### src/rtl/reset_sequencer.sv
// Power-up reset sequencer for NUM_CH clock sources: pulses pll_rst, waits for lock, then staggers domain resets.
// Optional macro RSTSEQ_LOCK_FILTER_EN: lock loss in RELEASE/RUN needs 4 consecutive synchronised-low cycles.
module reset_sequencer #(
  parameter int NUM_CH         = 4,
  parameter int HOLD_CYCLES    = 16,
  parameter int TIMEOUT_CYCLES = 4096,
  parameter int MAX_RETRY      = 3
) (
  input  logic              clk_50M,
  input  logic              rst,
  input  logic [NUM_CH-1:0] lock_in,
  input  logic [NUM_CH-1:0] ch_en,
  input  logic              restart,
  output logic [NUM_CH-1:0] pll_rst,
  output logic [NUM_CH-1:0] rst_out_n,
  output logic              all_ready,
  output logic              fault,
  output logic [3:0]        retry_cnt
);

  localparam int HW = (HOLD_CYCLES > 1) ? $clog2(HOLD_CYCLES) : 1;
  localparam int TW = (TIMEOUT_CYCLES > 1) ? $clog2(TIMEOUT_CYCLES) : 1;
  localparam logic [HW-1:0] HOLD_MAX = HW'(HOLD_CYCLES - 1);
  localparam logic [TW-1:0] TMO_MAX  = TW'(TIMEOUT_CYCLES - 1);

  typedef enum logic [2:0] {
    ASSERT_PLL,
    WAIT_LOCK,
    RELEASE,
    RUN,
    FAULT
  } state_t;

  state_t            state, state_d;
  logic [NUM_CH-1:0] lock_meta, lock_sync;
  logic [NUM_CH-1:0] en_q, en_d;
  logic [HW-1:0]     hold_cnt, hold_d, hold_inc;
  logic [TW-1:0]     tmo_cnt, tmo_d, tmo_inc;
  logic [3:0]        retry_d;
  logic [NUM_CH-1:0] rel_d, pending, first;
  logic [NUM_CH-1:0] pll_d, rst_out_d;
  logic              locked, lost;

  always_ff @(posedge clk_50M) begin
    if (rst) begin
      lock_meta <= '0;
      lock_sync <= '0;
    end else begin
      lock_meta <= lock_in;
      lock_sync <= lock_meta;
    end
  end

  assign locked = &(lock_sync | ~en_q);

`ifdef RSTSEQ_LOCK_FILTER_EN
  // Per channel count of preceding consecutive low cycles, saturating at 3; loss on the 4th low cycle.
  logic [1:0]        low_cnt [NUM_CH];
  logic [NUM_CH-1:0] low_long;

  always_ff @(posedge clk_50M) begin
    for (int unsigned i = 0; i < NUM_CH; i++) begin
      if (rst || lock_sync[i])
        low_cnt[i] <= '0;
      else if (low_cnt[i] != 2'd3)
        low_cnt[i] <= low_cnt[i] + 2'd1;
    end
  end

  always_comb begin
    low_long = '0;
    for (int unsigned i = 0; i < NUM_CH; i++)
      low_long[i] = !lock_sync[i] && (low_cnt[i] == 2'd3);
  end

  assign lost = |(en_q & low_long);
`else
  assign lost = |(en_q & ~lock_sync);
`endif

  assign hold_inc = (hold_cnt == HOLD_MAX) ? hold_cnt : hold_cnt + HW'(1);
  assign tmo_inc  = (tmo_cnt == TMO_MAX) ? tmo_cnt : tmo_cnt + TW'(1);
  assign pending  = en_q & ~rst_out_n;

  always_comb begin
    first = '0;
    for (int unsigned i = 0; i < NUM_CH; i++)
      if (pending[i] && (first == '0))
        first[i] = 1'b1;
  end

  always_comb begin
    state_d = state;
    hold_d  = hold_cnt;
    tmo_d   = tmo_cnt;
    retry_d = retry_cnt;
    en_d    = en_q;
    rel_d   = rst_out_n;
    case (state)
      ASSERT_PLL: begin
        en_d = ch_en;
        if (hold_cnt == HOLD_MAX) begin
          state_d = WAIT_LOCK;
          hold_d  = '0;
          tmo_d   = '0;
        end else begin
          hold_d = hold_inc;
        end
      end
      WAIT_LOCK: begin
        if (locked) begin
          state_d = RELEASE;
          hold_d  = '0;
        end else if (tmo_cnt == TMO_MAX) begin
          tmo_d = '0;
          if (retry_cnt < 4'(MAX_RETRY)) begin
            retry_d = retry_cnt + 4'd1;
            state_d = ASSERT_PLL;
            hold_d  = '0;
          end else begin
            state_d = FAULT;
          end
        end else begin
          tmo_d = tmo_inc;
        end
      end
      RELEASE: begin
        if (lost) begin
          state_d = ASSERT_PLL;
          hold_d  = '0;
        end else if (pending == '0) begin
          state_d = RUN;
        end else if (hold_cnt == HOLD_MAX) begin
          rel_d  = rst_out_n | first;
          hold_d = '0;
        end else begin
          hold_d = hold_inc;
        end
      end
      RUN: begin
        if (lost || restart) begin
          state_d = ASSERT_PLL;
          hold_d  = '0;
          retry_d = '0;
        end
      end
      FAULT: begin
        if (restart) begin
          state_d = ASSERT_PLL;
          hold_d  = '0;
          retry_d = '0;
        end
      end
      default: begin
        state_d = ASSERT_PLL;
        hold_d  = '0;
      end
    endcase
  end

  // Outputs are registered from the next state so they change on the same edge as the state.
  always_comb begin
    pll_d     = '0;
    rst_out_d = '0;
    case (state_d)
      ASSERT_PLL:   pll_d     = ch_en;
      FAULT:        pll_d     = en_d;
      RELEASE, RUN: rst_out_d = rel_d;
      default:      pll_d     = '0;
    endcase
  end

  always_ff @(posedge clk_50M) begin
    if (rst) begin
      state     <= ASSERT_PLL;
      hold_cnt  <= '0;
      tmo_cnt   <= '0;
      en_q      <= '1;
      pll_rst   <= '1;
      rst_out_n <= '0;
      all_ready <= 1'b0;
      fault     <= 1'b0;
      retry_cnt <= '0;
    end else begin
      state     <= state_d;
      hold_cnt  <= hold_d;
      tmo_cnt   <= tmo_d;
      en_q      <= en_d;
      pll_rst   <= pll_d;
      rst_out_n <= rst_out_d;
      all_ready <= (state_d == RUN);
      fault     <= (state_d == FAULT);
      retry_cnt <= retry_d;
    end
  end

endmodule

### config.mk
export PLATFORM = ihp-sg13g2
export DESIGN_NAME = reset_sequencer
export DESIGN_NICKNAME = d
export VERILOG_FILES = /design/src/rtl/reset_sequencer.sv
export SDC_FILE = /design/constraint.sdc
export NUM_CORES = 1
export LEC_CHECK = 0
export BUFFER_PORTS_ARGS = -buffer_cell sg13g2_buf_4
export CAP_MARGIN = 20
export CORE_ASPECT_RATIO = 1.25
export CORE_MARGIN = 30
export CORE_UTILIZATION = 45
export CTS_CLUSTER_DIAMETER = 200
export DETAILED_ROUTE_END_ITERATION = 10
export PLACE_DENSITY = 0.65
export REMOVE_ABC_BUFFERS = 1
export SLEW_MARGIN = 10
export SYNTH_ARGS = -nofsm -noshare
export SYNTH_HDL_FRONTEND = slang
export SYNTH_SLANG_ARGS = --single-unit
### constraint.sdc
create_clock -name clk_50M -period 1.7 [get_ports clk_50M]
set_input_delay 0.255 -clock clk_50M [delete_from_list [all_inputs] [get_ports clk_50M]]
set_output_delay 0.255 -clock clk_50M [all_outputs]
set_load 0.1 [all_outputs]
==> reports/results.md, run 1 <==
| Parameter | Value |
|:---|:---|
| Run status | completed |
| Diode count | 0 |
| Time the final worst path needs with I/O delays and setup | 1.43 ns |
| Part of the power in registers | 73.3% |
| Cell type contributing the most total cell area after synthesis | dfrbpq_1 |
| Internal power | 1.64 mW |
| Core Footprint | 8940 sq um |
| Startpoint-to-endpoint class of the critical path | reg2reg |
| Well-Tap Cells | 0 |
| Sequential fraction of the synthesis area | 52.9% |
| Level count of the clock H-tree | 3 |
| Final-report max-slew violation count | 0 |
| Worst voltage drop across the vdd grid | 3.30 mV |
| End-of-flow core utilization | 54.6% |
| PortBufs | 24 |
| Power density over cell area | 395 nW/um^2 |
| Max transition margin | 83.3% |
| Yosys warnings | 1 |
| Most area-consuming cells after synthesis | dfrbpq_1, a21oi_1, nor2_1, o21ai_1, nand2b_1 |
| Final HPWL DP | 5.47 mm |
| Area taken by flip-flops and latches | 2160 sq um |
| Number of clock sinks | 44 |
| Endpoint of the worst hold-timing path | lock_meta[2]$_SDFF_PP0_ |
| Die Wd | 145 um |
| Unrepaired setup endpoints after global routing | false |
| Cell count after synthesis | 252 |
| Max-Cap Viols | 0 |
| Register-to-register setup slack | 0.27 ns |
| Via count of the first global-routing pass | 1,914 |
| Measured slew at the worst slew-check pin | 0.419 ns |
| Count of nets left with antenna violations after detail routing | 0 |
| Total detailed-routing wirelength | 7.07 mm |
| Hold Buf Count CTS | 0 |
| Leading cell types in the layout, fill and taps excluded | dfrbpq_1, tiehi, buf_4, nor2_1, a21oi_1 |
| Maximum number of pins on one net before global-route repair | 9 |
| Startpoint type of the worst setup path | flip-flop |
| Number of antenna violations at the first check in global routing | 0 |
| Data required, critical path | 1.79 ns |
| Leakage power total | 271 nW |
| Reg-to-Reg End | pll_rst[3]$_SDFF_PP1_ |
| I/O pin count | 25 |
| Average wire length per cell after detail routing | 21.1 um |
| Clock Tree Buf Depth | 2 |
| Remaining DRCs | 0 |
| Area share of the leading cell type in the synthesized netlist | 52.9% |
| Data arrival, critical path | 1.51 ns |
| Floorplan die area | 24,100 sq um |
| Count of filler cells inserted in the layout | 516 |
| Pre-CTS WS | 0.285 ns |
| Post-CTS setup buffers | 0 |
| Finished Cell Area | 4880 sq um |
| Number of gates resized after CTS | 0 |
| Final hold vios | 0 |
| Remaining Overflow, GRT | 0 |
| Clock root buffer master | buf_4 |
| Average size of a mapped cell | 16.2 sq um |
| Setup Total Neg Slack | 0 ns |
| Crit. End Element | flip-flop |
| Die outline height | 166 um |
| Launch point of the worst hold path | lock_in[2] |
| Switch share | 15.1% |
| Number of distinct library cells after synthesis | 34 |
| Via Count | 1,885 |
| Final net count | 344 |
| CTS Buf Count | 9 |
| Fraction of layout instances using a drive strength above 1 | 12.8% |
| First DRT Iteration DRCs | 111 |
| Total standard cell area after synthesis | 4070 sq um |
| Total chip power | 1.93 mW |
| Global placement routability congestion | 0.480 |
| Number of vias per cell | 5.63 |
| Global-route wire length before repair | 11.7 mm |
| Max-fanout violation count | 0 |
| Worst-skew pair later-pin latency | 0.23 ns |
| Instance area after placement | 4730 sq um |
| Final clock skew | 0.00529 ns |
| Post-route worst hold slack | 0.174 ns |
| First-pass iteration count of the detailed router | 4 |
| Clock slew seen by the registers of the worst setup and hold paths | 0.04 ns |
| Standard-cell row count | 28 |
| Placed cell count | 322 |
| Reg-to-reg critical path startpoint | tmo_cnt[0]$_SDFFE_PP0P_ |
| Number of storage elements in the synthesis netlist | 44 |
| Switching power | 0.291 mW |
| Worst hold-check path type | in2reg |
| Global router's overall resource usage | 4.21% |
| Initial cell density of the core | 45.6% |
| Max Fanout on Critical Path | 7 |
| Post-synth top flop | dfrbpq_1 |
| Total setup violations reported at the end of the flow | 0 |
| Clock share of power | 22.1% |
| Final standard cell count with taps included and fillers excluded | 335 |
| Cells on Worst Hold Path | 2 |
| Final critical-path share of the clock period | 83.9% |
| Worst setup slack after layout | 0.274 ns |
| Comb power frac | 4.6% |
| Achievable clock frequency | 0.701 GHz |
| Clock tree from TritonCTS | built |
| Area Overhead vs Synth | 19.9% |
| Count of cells along the worst register-to-register path | 6 |
| Multi-input combinational cell area | 1760 sq um |
==> power by group through the flow <==
stage	clock (mW)	sequential [mW]	combinational, mW
6_report	0.427	1.42	0.0880
5_1_grt	0.492	1.41	0.0987
4_1_cts	0.446	1.41	0.0875
3_5_place_dp	0	1.43	0.0874
3_3_place_gp	0	1.43	0.0861
2_1_floorplan	0	1.45	0.0354
==> cell usage after synthesis, types with 6 or more instances <==
library cell / number
dfrbpq_1: 44
a22oi_1: 6
nor2b_1: 9
nand4_1: 6
inv_1: 13
nand2b_1: 16
nand2_1: 15
o21ai_1: 17
nor2_1: 25
nand3_1: 14
and2_1: 14
a21oi_1: 25
nor3_1: 6
==> critical path, cell delays in order (launching register included) <==
cell and delay [ns]:
dfrbpq_1 0.24, nand3_1 0.20, nor2_2 0.19, nand3_1 0.13, and3_2 0.16, or4_2 0.25, o21ai_1 0.12
==> sequential cells by signal (all words and copies together), names as in the netlist <==
signal     flops
retry_cnt      4
state          2
pll_rst        4
fault          1
lock_meta      4
rst_out_n      4
hold_cnt       4
en_q           4
all_ready      1
tmo_cnt       12
lock_sync      4
==> logic make-up (layout without fill, tap and decap cells) <==
family,after synthesis,after routing,share of synthesized area [%]
AND/OR/NAND/NOR,132,132,30.1
flip-flops,44,44,52.9
buffers and inverters,21,61,3.79
other,1,44,0.178
AO/OA/AOI/OAI,54,54,13.0
==> routing by layer <==
metal | up-vias | GRT usage (%) | wire length [um]
Metal5 | - | 0 | 8
Metal4 | 2 | 0 | 184
Metal3 | 31 | 6.22 | 2970
Metal2 | 821 | 11.2 | 3910
Metal1 | 1031 | - | -
==> how the worst max path moves through the flow <==
| stage | to | startpoint | slack [ns] |
|---|---|---|---|
| after floorplan | pll_rst[0]$_SDFF_PP1_ | retry_cnt[2]$_SDFFE_PP0P_ | 0.28 |
| after global placement | pll_rst[3]$_SDFF_PP1_ | tmo_cnt[7]$_SDFFE_PP0P_ | 0.30 |
| after detailed placement | pll_rst[3]$_SDFF_PP1_ | tmo_cnt[0]$_SDFFE_PP0P_ | 0.28 |
| after CTS | pll_rst[3]$_SDFF_PP1_ | tmo_cnt[0]$_SDFFE_PP0P_ | 0.27 |
| after global routing | pll_rst[3]$_SDFF_PP1_ | tmo_cnt[7]$_SDFFE_PP0P_ | 0.16 |
| final | pll_rst[3]$_SDFF_PP1_ | tmo_cnt[0]$_SDFFE_PP0P_ | 0.27 |
==> cell type report <==
type                       instances  share of cell area [%]
sequential                        44                    44.1
multi-input combinational        186                    36.0
timing repair buffer              35                    8.77
tie                               44                    6.54
clock buffer                       9                    2.68
inverter                          13                    1.45
clock inverter                     4                   0.446
(Power assumes the default switching activity.)
==> inputs of run 2 (changes only) <==
==> constraint.sdc (replaced) <==
create_clock -name clk_50M -period 1.4 [get_ports clk_50M]
set_input_delay 0.21 -clock clk_50M [delete_from_list [all_inputs] [get_ports clk_50M]]
set_output_delay 0.21 -clock clk_50M [all_outputs]
set_load 0.1 [all_outputs]
==> run 2 against run 1 <==
Against the previous run:
- clock power grew 22%
- sequential share of layout area shrank 1.3 points
- worst hold slack lost 0.049 ns
- global-route usage grew 0.073 points
- die area is the same
- via count grew 3.9%
- critical path type unchanged
- non-clock buffer count grew 18
- critical path depth is the same
- first-iteration DRC count grew 14%
==> reports/results.md, run 2 (synthesis gave the netlist of run 1 again) <==
| Parameter | Value | Delta |
|:---|:---|:---|
| Multi-input combinational cell area | 1770 sq um | was 1760 sq um |
| Clock tree from TritonCTS | built | unchanged |
| Post-route worst hold slack | 0.126 ns | was 0.174 ns |
| Final clock skew | 0.00661 ns | was 0.00529 ns |
| Final critical-path share of the clock period | 94.3% | was 83.9% |
| Setup Total Neg Slack | 0 ns | unchanged |
| Global-route wire length before repair | 11.8 mm | was 11.7 mm |
| Number of vias per cell | 5.55 | was 5.63 |
| Floorplan die area | 24,100 sq um | unchanged |
| I/O pin count | 25 | unchanged |
| Reg-to-reg critical path startpoint | tmo_cnt[7]$_SDFFE_PP0P_ | was tmo_cnt[0]$_SDFFE_PP0P_ |
| Clock root buffer master | buf_4 | unchanged |
| Count of cells along the worst register-to-register path | 6 | unchanged |
| Most common library cell in the layout ignoring fill and taps | tiehi |  |
| Area taken by flip-flops and latches | 2160 sq um | about the same |
| Metal4 Routed Length | 92 um | was 184 um |
| Die outline height | 166 um | unchanged |
| CTS Buf Count | 9 | unchanged |
| Max-fanout violation count | 0 | unchanged |
| Placed cell count | 335 | was 322 |
| Achievable clock frequency | 0.758 GHz | was 0.701 GHz |
| Max-Cap Viols | 0 | unchanged |
| Measured slew at the worst slew-check pin | 0.237 ns | was 0.419 ns |
| Flip-flop count of the largest register, all copies and words added | 12 | unchanged |
| Data arrival, critical path | 1.42 ns | was 1.51 ns |
| Well-Tap Cells | 0 | unchanged |
| Final hold vios | 0 | unchanged |
| Finished Cell Area | 5030 sq um | was 4880 sq um |
| Startpoint type of the worst setup path | flip-flop | unchanged |
| Number of clock sinks | 44 | unchanged |
| Leading cell types in the layout, fill and taps excluded | tiehi, dfrbpq_1, buf_4, buf_1 | was dfrbpq_1, tiehi, buf_4, nor2_1, a21oi_1 |
| CP max stage delay | 0.23 ns | was 0.25 ns |
| Family of cells with the greatest summed delay on the critical path | simple AND/OR/NAND/NOR gates | unchanged |
| Standard-cell row count | 28 | unchanged |
| Total setup violations reported at the end of the flow | 0 | unchanged |
| Clock slew seen by the registers of the worst setup and hold paths | 0.05 ns | was 0.04 ns |
| Startpoint-to-endpoint class of the critical path | reg2reg | unchanged |
| Max transition margin | 90.6% | was 83.3% |
| Reg-to-Reg End | pll_rst[2]$_SDFF_PP1_ | was pll_rst[3]$_SDFF_PP1_ |
| Total detailed-routing wirelength | 7.28 mm | was 7.07 mm |
| Diode count | 0 | unchanged |
| Instance area after placement | 4830 sq um | was 4730 sq um |
| Count of filler cells inserted in the layout | 524 | was 516 |
| PortBufs | 24 | unchanged |
| Maximum number of pins on one net before global-route repair | 9 | unchanged |
| Via count of the first global-routing pass | 1,980 | was 1,914 |
| Worst setup slack after layout | 0.0802 ns | was 0.274 ns |
| Global router's overall resource usage | 4.28% | was 4.21% |
| Register-to-register setup slack | 0.08 ns | was 0.27 ns |
| Metal3 wirelength from detailed routing | 2.84 mm | was 2.97 mm |
| Worst hold-check path type | in2reg | unchanged |
| Initial cell density of the core | 45.6% | unchanged |
| Unrepaired setup endpoints after global routing | true | was false |
| Final net count | 362 | was 344 |
| Worst voltage drop across the vdd grid | 3.86 mV | was 3.30 mV |
| Reg with most FFs | tmo_cnt | unchanged |
| Final HPWL DP | 5.67 mm | was 5.47 mm |
| Core Footprint | 8940 sq um | unchanged |
| Fraction of layout instances using a drive strength above 1 | 13.3% | was 12.8% |
| Max Fanout on Critical Path | 6 | was 7 |
| Clock Tree Buf Depth | 2 | unchanged |
| Remaining DRCs | 0 | unchanged |
| Average wire length per cell after detail routing | 20.6 um | was 21.1 um |
| Timing endpoint of the critical path | pll_rst[2]$_SDFF_PP1_ | was pll_rst[3]$_SDFF_PP1_ |
| Time the final worst path needs with I/O delays and setup | 1.32 ns | was 1.43 ns |
| Hold Buf Count CTS | 0 | unchanged |
| Via Count | 1,959 | was 1,885 |
| Most numerous cell on the critical path | nand3_1 | unchanged |
| Area Overhead vs Synth | 23.5% | was 19.9% |
| Level count of the clock H-tree | 3 | unchanged |
| Run status | completed | unchanged |
| Count of nets left with antenna violations after detail routing | 0 | unchanged |
| Final-report max-slew violation count | 0 | unchanged |
| Number of antenna violations at the first check in global routing | 0 | unchanged |
| Worst-skew pair later-pin latency | 0.24 ns | was 0.23 ns |
| Die Wd | 145 um | unchanged |
| CP Cell Sequence | nand3_1, nor4_2, nand3_1, and3_2, or4_2, o21ai_1 | was nand3_1, nor2_2, nand3_1, and3_2, or4_2, o21ai_1 |
| Buffers & Inverters on Critical Path | 0 | unchanged |
| Library cell contributing the largest single delay on the critical path | dfrbpq_1 | was or4_2 |
| First DRT Iteration DRCs | 126 | was 111 |
| Number of logic stages on the critical path including buffering | 6 | unchanged |
| Power density over cell area | 467 nW/um^2 | was 395 nW/um^2 |
| Metal2 Wirelength | 4.34 mm | was 3.91 mm |
| First-pass iteration count of the detailed router | 4 | unchanged |
| Global placement routability congestion | 0.485 | was 0.480 |
| Leakage power total | 263 nW | was 271 nW |
| Data required, critical path | 1.50 ns | was 1.79 ns |
| Final standard cell count with taps included and fillers excluded | 353 | was 335 |
| Pre-CTS WS | 0.0772 ns | was 0.285 ns |
| Crit. End Element | flip-flop | unchanged |
| Remaining Overflow, GRT | 0 | unchanged |
| Startpoint of the worst setup timing path | tmo_cnt[7]$_SDFFE_PP0P_ | was tmo_cnt[0]$_SDFFE_PP0P_ |
## run 2: worst reg2reg max path, delay by kind of cell (launching register included)
family          cells  stage delay [ns]
simple gates        5             0.87
compound gates      1             0.09
flops               1             0.23
## run 2: timing repair
item / in CTS / in global routing
setup buffers: 0 / 5
endpoints found under the setup margin: 0 / 5
resized for setup: 0 / 2
## run 2: area by class of cell
cell class	instances	area share, %
Sequential cell	44	42.9
Multi-Input combinational cell	186	35.1
Timing Repair Buffer	53	11.2
Tie cell	44	6.35
Clock buffer	9	2.60
Inverter	13	1.41
Clock inverter	4	0.433
## run 2: power breakdown
group          internal [mW]  total [mW]  switching [mW]
Clock                  0.244       0.523           0.278
Sequential              1.71        1.72          0.0122
Combinational         0.0384       0.105          0.0669
Total                   1.99        2.35           0.357
## run 2: how the worst min path moves through the flow
| stage | slack, ns | start | endpoint | depth (start not counted) |
|---|---|---|---|---|
| detailed placement | 0.25 | lock_meta[2]$_SDFF_PP0_ | lock_sync[2]$_SDFF_PP0_ | 1 |
| global route | 0.09 | lock_in[1] | lock_meta[1]$_SDFF_PP0_ | 2 |
| floorplan | 0.24 | lock_meta[0]$_SDFF_PP0_ | lock_sync[0]$_SDFF_PP0_ | 1 |
| finish | 0.13 | lock_in[1] | lock_meta[1]$_SDFF_PP0_ | 2 |
| global placement | 0.25 | lock_meta[2]$_SDFF_PP0_ | lock_sync[2]$_SDFF_PP0_ | 1 |
| CTS | 0.11 | lock_in[1] | lock_meta[1]$_SDFF_PP0_ | 2 |
## run 2: per-stage QoR
stage          util, %  total power [mW]
2_1_floorplan        -              1.80
3_3_place_gp      54.0              1.84
3_5_place_dp      54.0              1.85
4_1_cts           55.7              2.37
5_1_grt           56.3              2.43
6_report          56.3              2.35
## run 2: layer usage
layer / share of wire (%) / vias to the layer above / track usage, %
Metal1: - / 1069 / -
Metal2: 60 / 858 / 11.9
Metal3: 39 / 32 / 5.93
Metal4: 1.3 / 0 / 0
Metal5: 0 / - / 0
==> inputs of run 3 (changes only) <==
--- a/config.mk
+++ b/config.mk
@@ -5,7 +5,7 @@
 export SDC_FILE = /design/constraint.sdc
 export NUM_CORES = 1
 export LEC_CHECK = 0
-export BUFFER_PORTS_ARGS = -buffer_cell sg13g2_buf_4
+export BUFFER_PORTS_ARGS = -buffer_cell sg13g2_buf_2
 export CAP_MARGIN = 20
 export CORE_ASPECT_RATIO = 1.25
 export CORE_MARGIN = 30
==> constraint.sdc (replaced) <==
create_clock -name clk_50M -period 1.4 [get_ports clk_50M]
set_input_delay 0.21 -clock clk_50M [delete_from_list [all_inputs] [get_ports clk_50M]]
set_output_delay 0.21 -clock clk_50M [all_outputs]
set_load 0.01 [all_outputs]
==> run 3 against run 2 <==
Against the previous run:
- clock power grew 1%
- register-to-register slack lost 0.08 ns
- sequential power is essentially flat
- worst hold slack improved by 0.00085 ns
- critical path depth up 1
- utilization down 0.32 points
- critical path type unchanged
- highest routed layer is now Metal5
==> reports/results.md, run 3 (synthesis gave the netlist of run 1 again) <==
| Parameter | Value | Delta |
|:---|:---|:---|
| Unrepaired setup endpoints after global routing | true | unchanged |
| Crit. End Element | flip-flop | unchanged |
| Final critical-path share of the clock period | 99.8% | was 94.3% |
| CP max stage delay | 0.24 ns | was 0.23 ns |
| Die Wd | 145 um | unchanged |
| Final net count | 371 | was 362 |
| Most numerous cell on the critical path | nand3_1 | unchanged |
| Metal4 Routed Length | 244 um | was 92 um |
| Run status | completed | unchanged |
| Diode count | 0 | unchanged |
| Well-Tap Cells | 0 | unchanged |
| Number of antenna violations at the first check in global routing | 0 | unchanged |
| Global placement routability congestion | 0.482 | was 0.485 |
| Clock tree from TritonCTS | built | unchanged |
| Global-route wire length before repair | 11.5 mm | was 11.8 mm |
| Standard-cell row count | 28 | unchanged |
| Data required, critical path | 1.50 ns | about the same |
| Max-fanout violation count | 0 | unchanged |
| Max transition margin | 90.6% | about the same |
| Total setup violations reported at the end of the flow | 0 | unchanged |
| End-of-flow core utilization | 55.9% | was 56.3% |
| Achievable clock frequency | 0.716 GHz | was 0.758 GHz |
| Fraction of layout instances using a drive strength above 1 | 14.6% | was 13.3% |
| Startpoint type of the worst setup path | flip-flop | unchanged |
| Average wire length per cell after detail routing | 20.3 um | was 20.6 um |
| I/O pin count | 25 | unchanged |
| Final hold vios | 0 | unchanged |
| Via Count | 1,972 | was 1,959 |
| Number of clock sinks | 44 | unchanged |
| Time the final worst path needs with I/O delays and setup | 1.40 ns | was 1.32 ns |
| Remaining DRCs | 0 | unchanged |
| Metal2 Wirelength | 4.18 mm | was 4.34 mm |
| Maximum number of pins on one net before global-route repair | 9 | unchanged |
| Initial cell density of the core | 45.6% | unchanged |
| Total detailed-routing wirelength | 7.34 mm | was 7.28 mm |
| Final-report max-slew violation count | 0 | unchanged |
| Clock Tree Buf Depth | 2 | unchanged |
| Library cell contributing the largest single delay on the critical path | or4_2 | was dfrbpq_1 |
| Max Fanout on Critical Path | 4 | was 6 |
| Area Overhead vs Synth | 22.8% | was 23.5% |
| Clock root buffer master | buf_4 | unchanged |
| Level count of the clock H-tree | 3 | unchanged |
| PortBufs | 24 | unchanged |
| Remaining Overflow, GRT | 0 | unchanged |
| Count of filler cells inserted in the layout | 516 | was 524 |
| Clock slew seen by the registers of the worst setup and hold paths | 0.05 ns | about the same |
| Power density over cell area | 466 nW/um^2 | was 467 nW/um^2 |
| Flip-flop count of the largest register, all copies and words added | 12 | unchanged |
| Startpoint-to-endpoint class of the critical path | reg2reg | unchanged |
| Data arrival, critical path | 1.49 ns | was 1.42 ns |
| Count of nets left with antenna violations after detail routing | 0 | unchanged |
| Via count of the first global-routing pass | 1,856 | was 1,980 |
| Final clock skew | 0.00955 ns | was 0.00661 ns |
| CTS Buf Count | 9 | unchanged |
| Total chip power | 2.33 mW | was 2.35 mW |
| Most common library cell in the layout ignoring fill and taps | tiehi | unchanged |
| Number of vias per cell | 5.45 | was 5.55 |
| Core Footprint | 8940 sq um | unchanged |
| Final HPWL DP | 5.56 mm | was 5.67 mm |
| Max-Cap Viols | 0 | unchanged |
| Measured slew at the worst slew-check pin | 0.237 ns | about the same |
| First DRT Iteration DRCs | 104 | was 126 |
| Area taken by flip-flops and latches | 2160 sq um | about the same |
| Leakage power total | 264 nW | was 263 nW |
| Leading cell types in the layout, fill and taps excluded | tiehi, dfrbpq_1, buf_1, buf_2 | was tiehi, dfrbpq_1, buf_4, buf_1 |
| Global router's overall resource usage | 4.24% | was 4.28% |
| Floorplan die area | 24,100 sq um | unchanged |
| CP Cell Sequence | nand3_1, buf_4, nor4_2, nand3_1, and3_2, or4_2, o21ai_1 | was nand3_1, nor4_2, nand3_1, and3_2, or4_2, o21ai_1 |
| Worst hold-check path type | in2reg | unchanged |
| Metal3 wirelength from detailed routing | 2.89 mm | was 2.84 mm |
| Reg with most FFs | tmo_cnt | unchanged |
| First-pass iteration count of the detailed router | 4 | unchanged |
| Die outline height | 166 um | unchanged |
| Worst-skew pair later-pin latency | 0.24 ns | about the same |
| Multi-input combinational cell area | 1780 sq um | was 1770 sq um |
| Worst voltage drop across the vdd grid | 2.37 mV | was 3.86 mV |
| Hold Buf Count CTS | 0 | unchanged |
==> run 3: critical path, delay by kind of cell (launching register included) <==
| kind | cells | cell delay, ns |
|---|---|---|
| AOI/OAI and AO/OA | 1 | 0.12 |
| buffers and inverters | 1 | 0.10 |
| and+or+nand+nor | 5 | 0.82 |
| DFF | 1 | 0.21 |
==> run 3: path summary, 6_finish.rpt <==
| check | start | endpoint | slack [ns] | cells after the start |
|---|---|---|---|---|
| setup / recovery | tmo_cnt[8]$_SDFFE_PP0P_ | pll_rst[1]$_SDFF_PP1_ | 0.003 | 7 |
| hold / removal | lock_in[2] | lock_meta[2]$_SDFF_PP0_ | 0.13 | 2 |
| setup reg to reg | tmo_cnt[8]$_SDFFE_PP0P_ | pll_rst[1]$_SDFF_PP1_ | 0.003 | 7 |
| hold reg to reg | lock_meta[2]$_SDFF_PP0_ | lock_sync[2]$_SDFF_PP0_ | 0.26 | 1 |
==> run 3: through the flow <==
step / TNS [ns] / area, sq um / hold slack, ns / instances / setup slack, ns
2_1_floorplan: 0 / 4300 / 0.243 / 287 / 0.175
3_3_place_gp: -0.0754 / 4710 / 0.249 / 336 / -0.0300
3_5_place_dp: -0.165 / 4710 / 0.250 / 336 / -0.0645
4_1_cts: 0 / 4890 / 0.111 / 351 / 0.00175
5_1_grt: -0.202 / 5000 / 0.0958 / 362 / -0.0739
6_report: 0 / 5000 / 0.127 / 362 / 0.00331
==> run 3: final cells by class <==
class | count | area share, %
Timing Repair Buffer | 62 | 10.4
Tie cell | 44 | 6.39
Clock buffer | 9 | 2.61
Multi-Input combinational cell | 186 | 35.6
Clock inverter | 4 | 0.435
Inverter | 13 | 1.42
Sequential cell | 44 | 43.2
==> run 3: repair_timing <==
action                                  4_1_cts  5_1_grt
pin swaps                                     2        5
resized for setup                             0        4
setup buffers                                 2       11
endpoints found under the setup margin        4       11
hold endpoints to repair                      0        0
gates cloned                                  0        0
==> run 3: metal layers <==
metal   track usage (%)  part of all wire (%)  vias to the layer above
Metal1                -                     -                     1082
Metal2             11.9                    57                      844
Metal3             5.76                    39                       44
Metal4                0                   3.3                        2
Metal5                0                  0.33                        -
==> run 3: power breakdown <==
group,switching (mW),internal (mW)
Clock,0.283,0.245
Sequential,0.00788,1.71
Combinational,0.0517,0.0326
Total,0.343,1.98
